**src/rtl/cordic_sincos_pkg.sv**
```systemverilog
// Shared constants, types and helpers for the CORDIC sine/cosine engine.
package cordic_pkg;

  // Q-format widths: x/y are Q2.30 plus two guard bits, z is Q9.23 degrees.
  localparam int XY_W  = 34;
  localparam int Z_W   = 32;
  localparam int OUT_W = 32;
  localparam int IDX_W = 5;
  localparam int TAB_N = 32;

  typedef enum logic [1:0] {
    ST_IDLE = 2'd0,
    ST_ITER = 2'd1,
    ST_DONE = 2'd2
  } state_t;

  // CORDIC gain compensation, 0.6072529 in Q2.30, widened to the x/y width.
  localparam logic signed [XY_W-1:0] K_XY = 34'sh026DD3B6A;

  // Angle thresholds in Q9.23 degrees.
  localparam logic signed [Z_W-1:0] POS_90  = 32'sh2D000000;
  localparam logic signed [Z_W-1:0] NEG_90  = 32'shD3000000;
  localparam logic signed [Z_W-1:0] POS_180 = 32'sh5A000000;
  localparam logic signed [Z_W-1:0] NEG_180 = 32'shA6000000;

  // Output clamp limits (+1.0 / -1.0 in Q2.30) at the x/y width.
  localparam logic signed [XY_W-1:0] OUT_MAX = 34'sh040000000;
  localparam logic signed [XY_W-1:0] OUT_MIN = 34'sh3C0000000;

  // atan(2^-i) in Q9.23 degrees.
  localparam logic signed [Z_W-1:0] ATAN_TAB [TAB_N] = '{
    32'sd377487360, 32'sd222843801, 32'sd117744544, 32'sd59768969,
    32'sd30000467,  32'sd15014858,  32'sd7509261,   32'sd3754860,
    32'sd1877459,   32'sd938733,    32'sd469367,    32'sd234683,
    32'sd117342,    32'sd58671,     32'sd29335,     32'sd14668,
    32'sd7334,      32'sd3667,      32'sd1833,      32'sd917,
    32'sd458,       32'sd229,       32'sd115,       32'sd57,
    32'sd29,        32'sd14,        32'sd7,         32'sd4,
    32'sd2,         32'sd1,         32'sd0,         32'sd0
  };

  // Clamp a guarded x/y value into [-1.0, +1.0] and drop the guard bits.
  function automatic logic signed [OUT_W-1:0] sat_out(input logic signed [XY_W-1:0] v);
    if (v > OUT_MAX) begin
      sat_out = 32'sh40000000;
    end else if (v < OUT_MIN) begin
      sat_out = 32'shC0000000;
    end else begin
      sat_out = v[OUT_W-1:0];
    end
  endfunction

endpackage

```
**src/rtl/cordic_sincos_if.sv**
```systemverilog
// Request/result bundle between a controller (master) and the CORDIC engine (slave).
interface cordic_sincos_if;
  logic        start;
  logic [31:0] angle;
  logic        busy;
  logic        done;
  logic        err;
  logic [31:0] sin_out;
  logic [31:0] cos_out;

  modport master (output start, output angle,
                  input busy, input done, input err, input sin_out, input cos_out);
  modport slave  (input start, input angle,
                  output busy, output done, output err, output sin_out, output cos_out);
endinterface

```
**src/rtl/cordic_sincos_rot_stage.sv**
```systemverilog
// One combinational CORDIC rotation-mode micro-rotation.
module cordic_rot_stage
  import cordic_pkg::*;
(
  input  logic signed [XY_W-1:0]  x_i,
  input  logic signed [XY_W-1:0]  y_i,
  input  logic signed [Z_W-1:0]   z_i,
  input  logic        [IDX_W-1:0] idx_i,
  output logic signed [XY_W-1:0]  x_o,
  output logic signed [XY_W-1:0]  y_o,
  output logic signed [Z_W-1:0]   z_o
);

  logic signed [XY_W-1:0] x_sh_s;
  logic signed [XY_W-1:0] y_sh_s;
  logic signed [Z_W-1:0]  ang_s;

  // Rotate toward z = 0; direction follows the sign of the residual angle.
  always_comb begin
    x_sh_s = x_i >>> idx_i;
    y_sh_s = y_i >>> idx_i;
    ang_s  = ATAN_TAB[idx_i];
    if (z_i[Z_W-1] == 1'b0) begin
      x_o = x_i - y_sh_s;
      y_o = y_i + x_sh_s;
      z_o = z_i - ang_s;
    end else begin
      x_o = x_i + y_sh_s;
      y_o = y_i - x_sh_s;
      z_o = z_i + ang_s;
    end
  end

endmodule

```
**src/rtl/cordic_sincos.sv**
```systemverilog
// Iterative CORDIC engine: angle in Q9.23 degrees to (cos, sin) in Q2.30.
module cordic_sincos
  import cordic_pkg::*;
#(
  parameter int ITER = 30
) (
  input  logic            clk,
  input  logic            rst_n,
  cordic_sincos_if.slave  bus
);

  localparam logic [IDX_W-1:0] LAST_IDX = IDX_W'(ITER - 1);

  state_t                 state_q, state_d;
  logic signed [XY_W-1:0] x_q, x_d, y_q, y_d;
  logic signed [Z_W-1:0]  z_q, z_d;
  logic [IDX_W-1:0]       i_q, i_d;
  logic signed [OUT_W-1:0] sin_q, sin_d, cos_q, cos_d;
  logic                   err_q, err_d;
  logic                   busy_s, done_s;

  logic signed [XY_W-1:0] x_s, y_s;
  logic signed [Z_W-1:0]  z_s;
  logic signed [Z_W-1:0]  ang_s;
  logic                   oor_s;
  logic                   last_s;

  assign ang_s  = bus.angle;
  assign oor_s  = (ang_s >= POS_180) || (ang_s < NEG_180);
  assign last_s = (i_q == LAST_IDX);

  cordic_rot_stage u_stage (
    .x_i  (x_q),
    .y_i  (y_q),
    .z_i  (z_q),
    .idx_i(i_q),
    .x_o  (x_s),
    .y_o  (y_s),
    .z_o  (z_s)
  );

  // FSM state register.
  always_ff @(posedge clk or negedge rst_n) begin
    if (!rst_n) begin
      state_q <= ST_IDLE;
    end else begin
      state_q <= state_d;
    end
  end

  // Next-state logic; out-of-range requests skip straight to DONE.
  always_comb begin
    state_d = state_q;
    case (state_q)
      ST_IDLE: begin
        if (bus.start) begin
          state_d = oor_s ? ST_DONE : ST_ITER;
        end else begin
          state_d = ST_IDLE;
        end
      end
      ST_ITER: begin
        if (last_s) begin
          state_d = ST_DONE;
        end else begin
          state_d = ST_ITER;
        end
      end
      ST_DONE: state_d = ST_IDLE;
      default: state_d = ST_IDLE;
    endcase
  end

  // Handshake outputs decoded from the registered state.
  always_comb begin
    busy_s = (state_q != ST_IDLE);
    done_s = (state_q == ST_DONE);
  end

  // Datapath next values: load with quadrant pre-rotation, iterate, capture result.
  always_comb begin
    x_d   = x_q;
    y_d   = y_q;
    z_d   = z_q;
    i_d   = i_q;
    sin_d = sin_q;
    cos_d = cos_q;
    err_d = err_q;
    case (state_q)
      ST_IDLE: begin
        if (bus.start) begin
          i_d = '0;
          x_d = K_XY;
          y_d = '0;
          z_d = ang_s;
          if (oor_s) begin
            err_d = 1'b1;
            sin_d = '0;
            cos_d = '0;
          end else begin
            err_d = 1'b0;
            // Fold |angle| > 90 into the CORDIC convergence range.
            if (ang_s > POS_90) begin
              x_d = '0;
              y_d = K_XY;
              z_d = ang_s - POS_90;
            end else if (ang_s < NEG_90) begin
              x_d = '0;
              y_d = -K_XY;
              z_d = ang_s + POS_90;
            end else begin
              z_d = ang_s;
            end
          end
        end else begin
          i_d = i_q;
        end
      end
      ST_ITER: begin
        x_d = x_s;
        y_d = y_s;
        z_d = z_s;
        i_d = i_q + 5'd1;
        if (last_s) begin
          sin_d = sat_out(y_s);
          cos_d = sat_out(x_s);
        end else begin
          sin_d = sin_q;
        end
      end
      ST_DONE: i_d = '0;
      default: i_d = '0;
    endcase
  end

  // Datapath and result registers.
  always_ff @(posedge clk or negedge rst_n) begin
    if (!rst_n) begin
      x_q   <= '0;
      y_q   <= '0;
      z_q   <= '0;
      i_q   <= '0;
      sin_q <= '0;
      cos_q <= '0;
      err_q <= 1'b0;
    end else begin
      x_q   <= x_d;
      y_q   <= y_d;
      z_q   <= z_d;
      i_q   <= i_d;
      sin_q <= sin_d;
      cos_q <= cos_d;
      err_q <= err_d;
    end
  end

  assign bus.busy    = busy_s;
  assign bus.done    = done_s;
  assign bus.err     = err_q;
  assign bus.sin_out = sin_q;
  assign bus.cos_out = cos_q;

endmodule
```
**src/flat_wrapper.sv**
```systemverilog
// flat-port wrapper written by rule: the top's interface ports become plain ports
module cordic_sincos_flat import cordic_pkg::*;
#(
  parameter int ITER = 30
)
  (clk, rst_n, bus_start, bus_angle, bus_busy, bus_done, bus_err, bus_sin_out, bus_cos_out);
  cordic_sincos_if bus_i ();
  input  logic clk;
  input  logic rst_n;
  input wire logic [$bits(bus_i.start)-1:0] bus_start;
  input wire logic [$bits(bus_i.angle)-1:0] bus_angle;
  output wire logic [$bits(bus_i.busy)-1:0] bus_busy;
  output wire logic [$bits(bus_i.done)-1:0] bus_done;
  output wire logic [$bits(bus_i.err)-1:0] bus_err;
  output wire logic [$bits(bus_i.sin_out)-1:0] bus_sin_out;
  output wire logic [$bits(bus_i.cos_out)-1:0] bus_cos_out;
  assign bus_i.start = bus_start;
  assign bus_i.angle = bus_angle;
  assign bus_busy = bus_i.busy;
  assign bus_done = bus_i.done;
  assign bus_err = bus_i.err;
  assign bus_sin_out = bus_i.sin_out;
  assign bus_cos_out = bus_i.cos_out;
  cordic_sincos #(.ITER(ITER)) u_core (.clk(clk), .rst_n(rst_n), .bus(bus_i));
endmodule
```
**config.mk**
```make
export PLATFORM = asap7
export DESIGN_NAME = cordic_sincos_flat
export DESIGN_NICKNAME = d
export VERILOG_FILES = /design/src/rtl/cordic_sincos_pkg.sv /design/src/rtl/cordic_sincos_if.sv /design/src/rtl/cordic_sincos_rot_stage.sv /design/src/rtl/cordic_sincos.sv /design/src/flat_wrapper.sv
export SDC_FILE = /design/constraint.sdc
export NUM_CORES = 1
export LEC_CHECK = 0
export BUFFER_PORTS_ARGS = -buffer_cell BUFx2_ASAP7_75t_R
export CAP_MARGIN = 20
export CORE_ASPECT_RATIO = 0.75
export CORE_UTILIZATION = 34
export CORNER = TC
export DETAILED_ROUTE_END_ITERATION = 12
export GPL_TIMING_DRIVEN = 1
export REMOVE_ABC_BUFFERS = 1
export SYNTH_ARGS = -nofsm -noshare
export SYNTH_HDL_FRONTEND = slang
export SYNTH_SLANG_ARGS = --single-unit
```
**constraint.sdc**
```tcl
# times in ps, capacitances in fF
create_clock -name clk -period 3250 [get_ports clk]
set_input_delay 487.5 -clock clk [delete_from_list [all_inputs] [get_ports clk]]
set_output_delay 487.5 -clock clk [all_outputs]
set_load 0.5 [all_outputs]
```
### Word-level counts from Yosys, hierarchy flattened

Memories as Yosys holds them, arrays and structs flattened.
Index checks and enable logic that the tools add are counted.

| word-level totals | value |
|---|---|
| flip-flop bits (word level) | 172 |
| output and inout bits | 67 |
| memories | 1 |
| word-level logic and storage cells | 80 |
| ROM bits | 1024 |
| input bits | 35 |

| operators by class | value |
|---|---|
| magnitude comparators | 9 |
| bitwise operators | 1 |
| shifts and indexed selects | 2 |
| muxes and demuxes | 37 |
| reduce and logical (&&, ||, !) cells | 7 |
| add/subtract/negate cells | 9 |
| eq/ne operators | 6 |

Memories:

| memory | depth | bits a word | read ports | clocked after memory_dff | write ports | line | text |
|---|---|---|---|---|---|---|---|
| (name not given) | 32 | 32 | 1 | 0 | 0 | cordic_sincos_rot_stage.sv:22 | `ang_s = ATAN_TAB[idx_i];` |

Operators by type and width:

| operator | number |
|---|---|
| two-way mux 32 bit | 15 |
| two-way mux 34 bit | 9 |
| one-hot mux 32 bit (2 select lines) | 3 |
| one-hot mux 34 bit (2 select lines) | 2 |
| adder 34 bit | 2 |
| > comparator 34 x 32 -> 1 bit (second input constant) | 2 |
| < comparator 34 x 31 -> 1 bit (second input constant) | 2 |
| >>> shifter 34 x 5 -> 34 bit | 2 |
| subtractor 34 bit | 2 |
| adder 32 x 31 -> 32 bit (second input constant) | 1 |
| adder 32 bit | 1 |
| >= comparator 32 bit (second input constant) | 1 |
| > comparator 32 x 31 -> 1 bit (second input constant) | 1 |
| < comparator 32 x 31 -> 1 bit (second input constant) | 1 |
| < comparator 32 bit (second input constant) | 1 |
| subtractor 32 x 31 -> 32 bit (second input constant) | 1 |
| subtractor 32 bit | 1 |
| two-way mux 30 bit | 1 |
| one-hot mux 5 bit (2 select lines) | 1 |
| >= comparator 6 bit (second input constant) | 1 |
| two-way mux 2 bit | 3 |
| inverter 5 -> 6 bit | 1 |
| adder 5 x 1 -> 5 bit (second input constant) | 1 |
| == test 5 bit (second input constant) | 1 |
| 12 further kinds | 15 |

### Logic depth before layout (Yosys ltp)

Gate-level depths: netlist of the first run.

| logic depth | value |
|---|---|
| word-level depth | 8 |
| depth in mapped cells | 37 |
| depth with buffers taken out | 30 |

### By module

From an unflattened synthesis of the first run, not the netlist that was laid out.

| second synthesis, totals | value |
|---|---|
| cells, all modules | 3346 |
| area total of the unflattened synthesis | 400.658 µm² |

Modules (own cells, without submodules):

| module | times used | cells an instance | seq. area each (µm²) | area an instance (µm²) |
|---|---|---|---|---|
| cordic_rot_stage | 1 | 2471 | 0.000 | 272.486 |
| cordic_sincos | 1 | 875 | 65.202 | 128.173 |

### Worst setup path before layout of the first run

No wires, ideal clock.

| timing | value |
|---|---|
| path type | reg-to-reg |
| from | reg u_core.i_q[4] |
| to | reg u_core.z_q[30] |
| library setup time | 19.2 ps |
| arrival time | 1058.5 ps |
| buffers on the path | 9 |
| path slack | 2172.3 ps |
| data required time | 3230.8 ps |
| clock period less this slack | 1077.7 ps |
| cell stages (with the launch flop) | 38 |
| cell sequence | DFFASRHQNx1 BUFx2 BUFx2 BUFx2 BUFx2 BUFx2 BUFx2 BUFx2 BUFx2 BUFx2 AND3x1 OAI21x1 OA21x2 OA21x2 OR2x2 FAx1 INVx1 MAJx2 (+2 left out) OA31x2 OA31x2 MAJx2 AOI221x1 NOR2x1 MAJx2 AOI21x1 OAI21x1 AO21x1 AOI211x1 MAJx2 OA21x2 INVx1 FAx1 XNOR2x2 OA21x2 NOR2x1 AO21x1 |

| between the ends | value |
|---|---|
| longest elaborated chain between the ends | 7 |
| elaborated cells between the ends (all ways) | 8 |
| classes of those cells | add/sub (2); mux (4); bitwise (1); memory (1) |

RTL lines:

| what | line | text |
|---|---|---|
| from (decl) | cordic_sincos.sv:17 | `logic [IDX_W-1:0] i_q, i_d;` |
| from (signal assigned) | cordic_sincos.sv:150 | `i_q <= i_d;` |
| inverter 5 -> 6 bit (not written as such) (*) | cordic_sincos_rot_stage.sv:22 |  |
| memory (32 x 32 bit) (*) | n/a |  |
| two-way mux 32 bit (not written as such) (*) (2 in a row) | cordic_sincos_rot_stage.sv:22 |  |
| subtractor 32 bit or adder 32 bit (tied branches) | cordic_sincos_rot_stage.sv:26, cordic_sincos_rot_stage.sv:30 |  |
| two-way mux 32 bit (*) | cordic_sincos_rot_stage.sv:23 | `if (z_i[Z_W-1] == 1'b0) begin` |
| one-hot mux 32 bit (2 select lines) (*) | cordic_sincos.sv:89 | `case (state_q)` |
| to (signal assigned) | cordic_sincos.sv:149 | `z_q <= z_d;` |
| to (decl) | cordic_sincos.sv:16 | `logic signed [Z_W-1:0] z_q, z_d;` |

Every way passes the cells marked *; elsewhere a longest branch is shown, timed or not. The select of a mux whose other input is x is not followed.
A chain may end at the register's enable or synchronous reset.

### Final worst setup path of the first run

| timing | value |
|---|---|
| from | reg u_core.i_q[1] |
| to | reg u_core.cos_q[2], in the netlist u_core.bus.cos_out[2] |

| between the ends | value |
|---|---|
| longest elaborated chain between the ends | 8 |
| elaborated cells between the ends (all ways) | 13 |
| classes of those cells | add/sub (2); order compare (2); eq/ne (2); shift (1); mux (5); reduce/logical (1) |

RTL lines:

| what | line | text |
|---|---|---|
| >>> shifter 34 x 5 -> 34 bit | cordic_sincos_rot_stage.sv:21 | `y_sh_s = y_i >>> idx_i;` |
| subtractor 34 bit or adder 34 bit (tied branches) | cordic_sincos_rot_stage.sv:24, cordic_sincos_rot_stage.sv:28 |  |
| two-way mux 34 bit | cordic_sincos_rot_stage.sv:23 |  |
| < comparator 34 x 31 -> 1 bit | cordic_sincos_pkg.sv:46 | `end else if (v < OUT_MIN) begin` |
| two-way mux 32 bit | cordic_sincos_pkg.sv:46 |  |
| two-way mux 32 bit | cordic_sincos_pkg.sv:44 | `if (v > OUT_MAX) begin` |
| two-way mux 32 bit | cordic_sincos.sv:124 | `if (last_s) begin` |
| one-hot mux 32 bit (2 select lines) | cordic_sincos.sv:89 |  |
| to (signal assigned) | cordic_sincos.sv:152 | `cos_q <= cos_d;` |
| to (decl) | cordic_sincos.sv:18 | `logic signed [OUT_W-1:0] sin_q, sin_d, cos_q, cos_d;` |

Parallel ways exist; a longest one is shown, timed or not. The select of a mux whose other input is x is not followed.

==> results of run 1 <==
cell usage in the layout, fill, tap and decap left out, types with 74 or more instances in the layout:
master / instances
AND2x2: 158
OR4x1: 94
OAI21x1: 101
AND3x1: 124
AO21x1: 270
OR2x2: 111
XNOR2x2: 198
OA21x2: 237
NOR2x1: 80
NAND2x1: 228
OA211x2: 168
AO32x1: 94
MAJx2: 74
TIEHIx1: 172
BUFx2: 101
DFFASRHQNx1: 172
OR3x1: 183
INVx1: 226
area by class of cell:
cell class | instances | area [um2] | share of cell area, %
tap | 278 | 8.11 | 1.91
timing repair buffer | 134 | 10.6 | 2.50
sequential | 172 | 65.2 | 15.3
multi-input combinational | 2758 | 316 | 74.2
clock buffer | 20 | 5.79 | 1.36
tie | 172 | 7.52 | 1.77
inverter | 233 | 10.3 | 2.42
clock inverter | 12 | 2.07 | 0.487
metal layers:
| metal | up-vias | global-route usage (%) | routed length (um) |
|---|---|---|---|
| M5 | 17 | 1.45 | 213 |
| M1 | 12700 | - | - |
| M3 | 3219 | 20.5 | 5870 |
| M7 | - | 0 | 0 |
| M2 | 20600 | 28.2 | 5090 |
| M6 | 0 | 0 | 11 |
| M4 | 234 | 4.31 | 1920 |
critical path, cell delays in order, from the launching register on:
cell         delay [ps]
DFFASRHQNx1          63
BUFx3                65
BUFx6f               70
BUFx3               117
NAND2x1              23
OA211x2              45
AO21x1               30
AO22x1               31
OR4x1                60
OR4x1                99
OR4x1               100
AND4x1               40
OR4x1                51
OR4x1                57
OR2x2                33
OA221x2              39
OA211x2              33
OR5x1                50
OR3x1                32
OR5x1                51
OR5x1                50
NAND2x1              81
AO32x1               47
synthesized netlist by cell type (28+ instances only):
cell type	n
AOI22x1	31
OA31x2	43
NAND3x1	36
AND2x2	158
DFFASRHQNx1	172
OA211x2	168
OR3x1	183
NAND2x1	228
AO221x1	55
MAJx2	74
OR5x1	36
AO21x1	270
INVx1	230
AO22x1	62
BUFx3	31
NOR2x1	80
OAI22x1	38
BUFx2	222
AOI21x1	63
AND3x1	124
OA21x2	237
AND4x1	66
OR2x2	111
OR4x1	94
XNOR2x2	198
NOR3x1	28
XOR2x2	36
AO32x1	94
OAI21x1	101
sequential cells by signal (all words and copies together) (netlist names):
signal	flops
u_core.bus.err	1
u_core.y_q	34
u_core.bus.sin_out	32
u_core.x_q	34
u_core.bus.cos_out	32
u_core.z_q	32
u_core.i_q	5
u_core.state_q	2
logic make-up (layout without fill, tap and decap cells):
logic type,after synthesis,after routing
AOI/OAI and AO/OA,1284,1284
DFF,172,172
and+or+nand+nor,1159,1159
xor gates and xnor gates,234,234
buffers and inverters,503,399
other,1,172
adders and majority gates,81,81
per-stage QoR:
stage | hold WS, ps | instances
4_1_cts | 57.0 | 3779
3_3_place_gp | 56.8 | 3747
5_1_grt | 58.3 | 3779
3_5_place_dp | 56.8 | 3747
6_report | 56.6 | 3779
2_1_floorplan | 54.9 | 3335
how the worst max path moves through the flow:
| stage | from | to | slack (ps) | depth (start not counted) |
|---|---|---|---|---|
| after global placement | u_core.i_q[1] | u_core.bus.cos_out[0] | 1900 | 22 |
| after global routing | u_core.i_q[1] | u_core.bus.cos_out[2] | 1812 | 22 |
| after CTS | u_core.i_q[1] | u_core.bus.cos_out[2] | 1885 | 22 |
| final | u_core.i_q[1] | u_core.bus.cos_out[2] | 1818 | 22 |
| after floorplan | u_core.z_q[31] | u_core.z_q[30] | 1281 | 29 |
| after detailed placement | u_core.i_q[1] | u_core.bus.cos_out[2] | 1889 | 22 |
==> results by group, run 1 <==
Yosys
  • Sequential fraction of the synthesis area: 15.8%
  • Asr flop ratio synth: 100%
  • Synthesis Warnings: 1
  • Distinct cells, synth: 49
  • Mapped Avg Cell Area: 0.120 um2
  • Post-synthesis adder-cell area fraction: 2.70%
  • Post-synthesis simple-gate area fraction: 26.6%
  • Synthesized instance count: between 3000 and 4000
  • Largest family of logic cells by synthesized area: compound AO/OA/AOI/OAI gates
  • Ranking of synthesized cells by area: DFFASRHQNx1 (16%), XNOR2x2 (7.7%), OA21x2 (5.9%)
  • Synth Flop Type: DFFASRHQNx1
  • #FFs+latches synth: around 170
  • Synth top area share: 15.8%
  • Syn Std Cell Area: between 400 and 500 um2
  • Compound-cell area share of the yosys netlist: 38.1%
  • XOR/XNOR Fraction of Synth Area: a little under a tenth
  • Area leader, netlist: DFFASRHQNx1

Timing
  • RSZ-0062 raised after global routing: false
  • Post-route clock period utilization: between 40% and 50%
  • Final setup margin: 1818 ps
  • Worst-margin pin slew: 308 ps
  • Relative slew slack: 3.90%
  • Fmax: 699 MHz
  • Clk_skew: around 14 ps
  • Slew Limit Fails: 0
  • Final setup vio count: 0
  • Final hold violations: 0
  • Period minus WS final: 1432 ps
  • Total negative setup slack: 0 ps

Clock network
  • Total CTS buffers: 17
  • TritonCTS clock tree: built
  • Worst-path clk slew: 15 ps
  • Clock Latency Late Sink: 95 ps
  • CTS resizes: 0
  • Clock Tree Root: BUFx8
  • Postcts setup bufs: 0
  • CTS Hold Bufs: 0
  • H-tree level count: 4
  • CTS Sinks: 172
  • Bufs on Longest Clock Path: 2

Die
  • Starting density of the core: 34.3%
  • # rows: 111
  • Ports: 102
  • Die Ht: 32.2 um
  • DIE AREA: 1360 um2
  • X dimension of the die: 42.2 um
  • Area of the core: about 1200 um2

Detailed routing
  • DR vias/cell: 9.74
  • Drt drc: 0
  • Post-Route WL: 13100 um
  • Final ANT Viol Nets: 0
  • Vias: around 37000
  • DR WL/cell: 3.47 um
  • Initial DRT Pass Iterations: 6
  • Iter 0 DRT Violations: around 1100

Critical path
  • R2R Path Start: u_core.i_q[1]
  • Crit path max fanout: 134
  • CP arrival: 1500 ps
  • CP Class: reg2reg
  • CP required: 3318 ps
  • R2R Path End: u_core.bus.cos_out[2]
  • Worst r2r path cells: 22
  • Worst Setup End Kind: flip-flop
  • R2R setup slack: 1818 ps
  • CP Launch Type: flip-flop

Placed design
  • Setup WS pre-CTS: 1889 ps
  • Port Buffer Count: between 100 and 150
  • Routability cong.: 0.653
  • HPWL after DPL: roughly 10000 um
  • Placed Area: about 420 um2

Status
  • Run status: finished clean

Final layout
  • Area grow syn2layout: 3.04%
  • Nets: approximately 3500
  • Fin area: 425 um2
  • Core Util, Final: 35.3%
  • Fillers: 5890
  • Layout cell share with drive strength beyond 1: 36.4%
  • N_diodes: 0

Global route
  • Largest net degree at the start of global routing: 135
  • Gr usage total: ~11%
  • Total gr overflow: 0
  • Number of global-route vias before repair: 30100
  • First-pass GRT wire length: about 19000 um

Worst hold path
  • Min-delay src: u_core.bus.sin_out[26]
  • Min-delay worst type: reg2reg
  • Hold Path End: u_core.bus.sin_out[26]
  • WHS Path Cells: 1

Run
  • Max cap viols: 0
Power of run 1 is not shown: default switching activity piles up to over one toggle a cycle in this logic, so the estimate is an artifact.
==> inputs of run 2 (changes only) <==
- clock period: 3250 -> 1498 ps (I/O delays scaled with it)
==> run 2 against run 1 <==
Global-route usage barely moved. Critical path depth fell by 3. Wire length increased by 0.21%. Hold slack worse by 0.56 ps. Cell area barely moved. First-iteration DRC count shrank 2.4%. Clock skew is 1.8 ps lower. Die area is the same. Non-clock buffer count up 3. Sequential share of layout area about the same. Register-to-register slack got worse by 1600 ps.
==> results by group, run 2 (same netlist as run 1, synthesis figures left out) <==
Final layout
  • Commonest non-fill, non-tap cell in the layout: AO21x1 (unchanged)
  • N_diodes: 0 (unchanged)
  • FF+latch area: 65.2 um2 (unchanged)
  • Layout cell share with drive strength beyond 1: 36.4% (about the same)
  • Area grow syn2layout: 3.13% (was 3.04%)
  • Commonest non-fill, non-tap cells in the layout: AO21x1 (270), OA21x2 (237), NAND2x1 (228) (unchanged)
  • Nets: 3533 (was 3530)
  • Largest registers: u_core.x_q (34), u_core.y_q (34) (unchanged)
  • Multi-input logic area: 316 um2 (unchanged)
  • Final Instance Count excl. Fillers: 3782 (was 3779)
  • Fillers: 5833 (was 5890)

Placed design
  • Port Buffer Count: 101 (unchanged)
  • HPWL after DPL: 9930 um (was 9890 um)
  • Placed cell count: 3750 (was 3747)
  • Routability cong.: 0.663 (was 0.653)

Timing
  • Period minus WS final: 1275 ps (was 1432 ps)
  • Clk_skew: 12.2 ps (was 14.0 ps)
  • Final hold violations: 0 (unchanged)
  • Hold WS: 56.0 ps (was 56.6 ps)
  • Relative slew slack: 9.08% (was 3.90%)
  • Final setup vio count: 0 (unchanged)
  • Fmax: 784 MHz (was 699 MHz)
  • Slew Limit Fails: 0 (unchanged)
  • Worst-margin pin slew: 291 ps (was 308 ps)
  • Post-route clock period utilization: 85.1% (was 44.0%)
  • RSZ-0062 raised after global routing: false (unchanged)

Clock network
  • Clock Latency Late Sink: 93 ps (was 95 ps)
  • Postcts setup bufs: 0 (unchanged)
  • Worst-path clk slew: 18 ps (was 15 ps)
  • H-tree level count: 4 (unchanged)
  • CTS Sinks: 172 (unchanged)
  • Total CTS buffers: 17 (unchanged)
  • Bufs on Longest Clock Path: 2 (unchanged)
  • Clock Tree Root: BUFx8 (unchanged)
  • CTS Hold Bufs: 0 (unchanged)
  • TritonCTS clock tree: built (unchanged)
  • CTS resizes: 0 (unchanged)

Critical path
  • CP Launch Type: flip-flop (unchanged)
  • Worst Setup End Kind: flip-flop (unchanged)
  • Crit-path max cell delay: 134 ps (was 117 ps)
  • CP arrival: 1344 ps (was 1500 ps)
  • CP required: 1567 ps (was 3318 ps)
  • CP dominant cell by count: OR4x1 (unchanged)
  • Crit path max fanout: 30 (was 134)
  • Crit-path cells: INVx2 > BUFx3 > AND2x2 > AO22x1 > OR4x1 > OR4x1 > OR4x1 > AND4x1 > OR4x1 > OR4x1 > OR2x2 > OA221x2 > OA211x2 > OR5x1 > OR3x1 > OR5x1 > OR5x1 > NAND2x1 > AO32x1 (was BUFx3 > BUFx6f > BUFx3 > NAND2x1 > OA211x2 > AO21x1 > AO22x1 > OR4x1 > OR4x1 > OR4x1 > AND4x1 > OR4x1 > OR4x1 > OR2x2 > OA221x2 > OA211x2 > OR5x1 > OR3x1 > OR5x1 > OR5x1 > NAND2x1 > AO32x1)
  • Buf+Inv Stages, Crit Path: 2 (was 3)
  • Crit path max-delay family: simple AND/OR/NAND/NOR gates (unchanged)
  • CP Class: reg2reg (unchanged)
  • Crit-path slowest cell: DFFASRHQNx1 (was BUFx3)

Detailed routing
  • Vias: 36900 (was 36800)
  • Final ANT Viol Nets: 0 (unchanged)
  • Initial DRT Pass Iterations: 8 (was 6)
  • Post-Route WL: 13100 um (about the same)
  • Drt drc: 0 (unchanged)
  • Iter 0 DRT Violations: 1075 (was 1101)
  • DR vias/cell: 9.76 (was 9.74)
  • DR WL/cell: 3.47 um (about the same)

Die
  • X dimension of the die: 42.2 um (unchanged)
  • Die Ht: 32.2 um (unchanged)
  • DIE AREA: 1360 um2 (unchanged)
  • Starting density of the core: 34.3% (unchanged)
  • Ports: 102 (unchanged)
  • Area of the core: 1200 um2 (unchanged)
  • # rows: 111 (unchanged)

Global route
  • First-pass GRT wire length: 18700 um (was 18800 um)
  • Gr usage total: 11.1% (about the same)
  • Number of global-route vias before repair: 30100 (about the same)
  • Total gr overflow: 0 (unchanged)
  • Largest net degree at the start of global routing: 134 (was 135)

Worst hold path
  • Min-delay worst type: reg2reg (unchanged)

Status
  • Run status: finished clean (unchanged)

Run
  • Max cap viols: 0 (unchanged)
[run 2: cell count changes in the layout (fill, tap and decap cells not counted)]
cell	delta
BUFx6f	-3
CKINVDCx6p67	+1
BUFx3	+3
BUFx8	+1
CKINVDCx5p33	-2
INVx5	+1
BUFx2	-1
BUFx10	+3
[run 2: layout make-up]
class | count | share of cell area, %
clock buffer | 20 | 1.38
clock inverter | 12 | 0.442
inverter | 233 | 2.42
multi-input combinational | 2758 | 74.2
sequential | 172 | 15.3
tap | 278 | 1.90
tie | 172 | 1.77
timing repair buffer | 137 | 2.60
[run 2: worst paths after layout]
check	start	endpoint	slack, ps	depth (start not counted)
hold reg to reg	u_core.bus.sin_out[24]	u_core.bus.sin_out[24]	56	1
setup / recovery	u_core.i_q[2]	u_core.bus.cos_out[3]	223	19
max in group asynchronous	rst_n	u_core.bus.sin_out[9]	1122	2
hold / removal	u_core.bus.sin_out[24]	u_core.bus.sin_out[24]	56	1
setup reg to reg	u_core.i_q[2]	u_core.bus.cos_out[3]	223	19
min in group asynchronous	rst_n	u_core.z_q[9]	152	1
[run 2: stage by stage]
stage	worst slack, ps	setup TNS, ps	utilization, %	instance area, um2
final	223	0	35.4	426
after global routing	198	0	35.4	426
after CTS	252	0	35.4	426
after detailed placement	251	0	34.7	418
after global placement	268	0	34.7	418
after floorplan	-471	-45996	-	399
[run 2: per-layer routing]
layer	GRT usage, %	vias to the layer above	wire (um)	share of wire, %
M1	-	12700	-	-
M2	27.9	20800	5160	39
M3	20.4	3097	5870	45
M4	4.72	211	1900	14
M5	1.31	18	186	1.4
M6	0	0	12	0.091
M7	0	-	0	0
Power of run 2 is left out for the same reason.
==> inputs of run 3 (changes only) <==
- REMOVE_ABC_BUFFERS: 1 -> default
==> run 3 against run 2 <==
The run now ends with slew limit unresolved. Cell area is 0.11% higher. First-iteration DRC count rose by 4.5%. Highest routed layer unchanged. Utilization hardly changed. Largest cell class unchanged. Worst setup slack worse by 93 ps. Wire length increased by 6.9%. Flip-flop and latch count unchanged. Via count increased by 2.0%. Non-clock buffer count is 5 lower.
==> results by group, run 3 (same netlist as run 1, synthesis figures left out) <==
Final layout
  • Nets: 3528 (was 3533)
  • N_diodes: 0 (unchanged)
  • Commonest non-fill, non-tap cell in the layout: AO21x1 (unchanged)
  • Largest registers: u_core.x_q (34), u_core.y_q (34) (unchanged)
  • Commonest non-fill, non-tap cells in the layout: AO21x1 (270), OA21x2 (237), NAND2x1 (228) (unchanged)
  • Layout cell share with drive strength beyond 1: 36.3% (was 36.4%)
  • Area grow syn2layout: 3.24% (was 3.13%)

Timing
  • Worst-margin pin slew: 363 ps (was 291 ps)
  • Clk_skew: 19.1 ps (was 12.2 ps)
  • Post-route clock period utilization: 91.3% (was 85.1%)
  • RSZ-0062 raised after global routing: false (unchanged)
  • Final setup vio count: 0 (unchanged)
  • Total negative setup slack: 0 ps (unchanged)
  • Relative slew slack: -13.4% (was 9.08%)
  • Fmax: 731 MHz (was 784 MHz)
  • Final hold violations: 0 (unchanged)
  • Period minus WS final: 1368 ps (was 1275 ps)
  • Slew Limit Fails: 46 (was 0)

Critical path
  • CP arrival: 1440 ps (was 1344 ps)
  • CP required: 1570 ps (was 1567 ps)
  • Worst Setup End Kind: flip-flop (unchanged)
  • CP Launch Type: flip-flop (unchanged)
  • CP Class: reg2reg (unchanged)
  • Crit path max fanout: 111 (was 30)
  • R2R setup slack: 130 ps (was 223 ps)

Detailed routing
  • Routed wl M4: 2410 um (was 1900 um)
  • DR WL/cell: 3.71 um (was 3.47 um)
  • Drt drc: 0 (unchanged)
  • Iter 0 DRT Violations: 1123 (was 1075)
  • Post-Route WL: 14000 um (was 13100 um)
  • WL M2: 5170 um (was 5160 um)
  • DR vias/cell: 9.96 (was 9.76)
  • Final ANT Viol Nets: 0 (unchanged)
  • Initial DRT Pass Iterations: 5 (was 8)
  • M3 WL: 6080 um (was 5870 um)
  • Vias: 37600 (was 36900)

Die
  • Die Ht: 32.2 um (unchanged)
  • # rows: 111 (unchanged)
  • Area of the core: 1200 um2 (unchanged)
  • DIE AREA: 1360 um2 (unchanged)
  • Ports: 102 (unchanged)
  • X dimension of the die: 42.2 um (unchanged)
  • Starting density of the core: 34.3% (unchanged)

Placed design
  • HPWL after DPL: 10500 um (was 9930 um)
  • Routability cong.: 0.672 (was 0.663)
  • Port Buffer Count: 101 (unchanged)

Clock network
  • Clock Latency Late Sink: 100 ps (was 93 ps)
  • TritonCTS clock tree: built (unchanged)
  • Worst-path clk slew: 20 ps (was 18 ps)
  • Bufs on Longest Clock Path: 2 (unchanged)
  • H-tree level count: 4 (unchanged)
  • Total CTS buffers: 17 (unchanged)
  • Clock Tree Root: BUFx8 (unchanged)
  • CTS Sinks: 172 (unchanged)
  • CTS Hold Bufs: 0 (unchanged)
  • CTS resizes: 0 (unchanged)
  • Postcts setup bufs: 0 (unchanged)

Global route
  • Largest net degree at the start of global routing: 151 (was 134)
  • Number of global-route vias before repair: 30600 (was 30100)
  • Total gr overflow: 0 (unchanged)
  • First-pass GRT wire length: 19700 um (was 18700 um)
  • Gr usage total: 11.9% (was 11.1%)

Worst hold path
  • Min-delay worst type: reg2reg (unchanged)

Status
  • Failing checks: slew limit
  • Run status: finished, violations left (was finished clean)

Run
  • Max cap viols: 0 (unchanged)
==> run 3: layer usage <==
metal	up-vias	part of all wire (%)	track usage (%)
M7	-	0	0
M6	0	0.59	0.455
M5	43	2.0	1.62
M4	362	17	6.26
M3	3694	43	21.1
M2	20800	37	29.0
M1	12700	-	-
==> run 3: path summary, 6_finish.rpt <==
kind | from | to | cells past startpoint
max in group asynchronous | rst_n | u_core.z_q[29] | 2
worst min-delay path | u_core.z_q[17] | u_core.z_q[17] | 1
min in group asynchronous | rst_n | u_core.bus.cos_out[30] | 1
worst max register to register | u_core.i_q[0] | u_core.bus.cos_out[3] | 19
worst max-delay path | u_core.i_q[0] | u_core.bus.cos_out[3] | 19
worst min register to register | u_core.z_q[17] | u_core.z_q[17] | 1
==> run 3: area by class of cell <==
class	instances	area (um2)
fill	5815	778
multi-input combinational	2758	316
sequential	172	65.2
timing repair buffer	132	10.5
inverter	233	10.3
tap	278	8.11
tie	172	7.52
clock buffer	18	5.48
clock inverter	14	3.30
==> run 3: metrics by stage <==
step	cells	cell area (um2)	utilization (%)	setup WS, ps	hold WS, ps
after floorplan	3605	420	-	420	54.8
after global placement	3745	417	34.7	212	56.7
after detailed placement	3745	417	34.7	205	56.9
after CTS	3777	426	35.4	204	56.4
after global routing	3777	426	35.4	137	57.4
final	3777	426	35.4	130	56.1
==> run 3: critical path, cell delays in order (launching register included) <==
cell and delay (ps):
DFFASRHQNx1 131, BUFx10 67, OA211x2 118, OR2x2 34, AO32x1 34, OR4x1 59
OR4x1 103, OR4x1 101, AND4x1 40, OR4x1 51, OR4x1 57, OR2x2 33
OA221x2 40, OA211x2 34, OR5x1 49, OR3x1 31, OR5x1 48, OR5x1 50
NAND2x1 84, AO32x1 47
Power of run 3 is left out for the same reason.
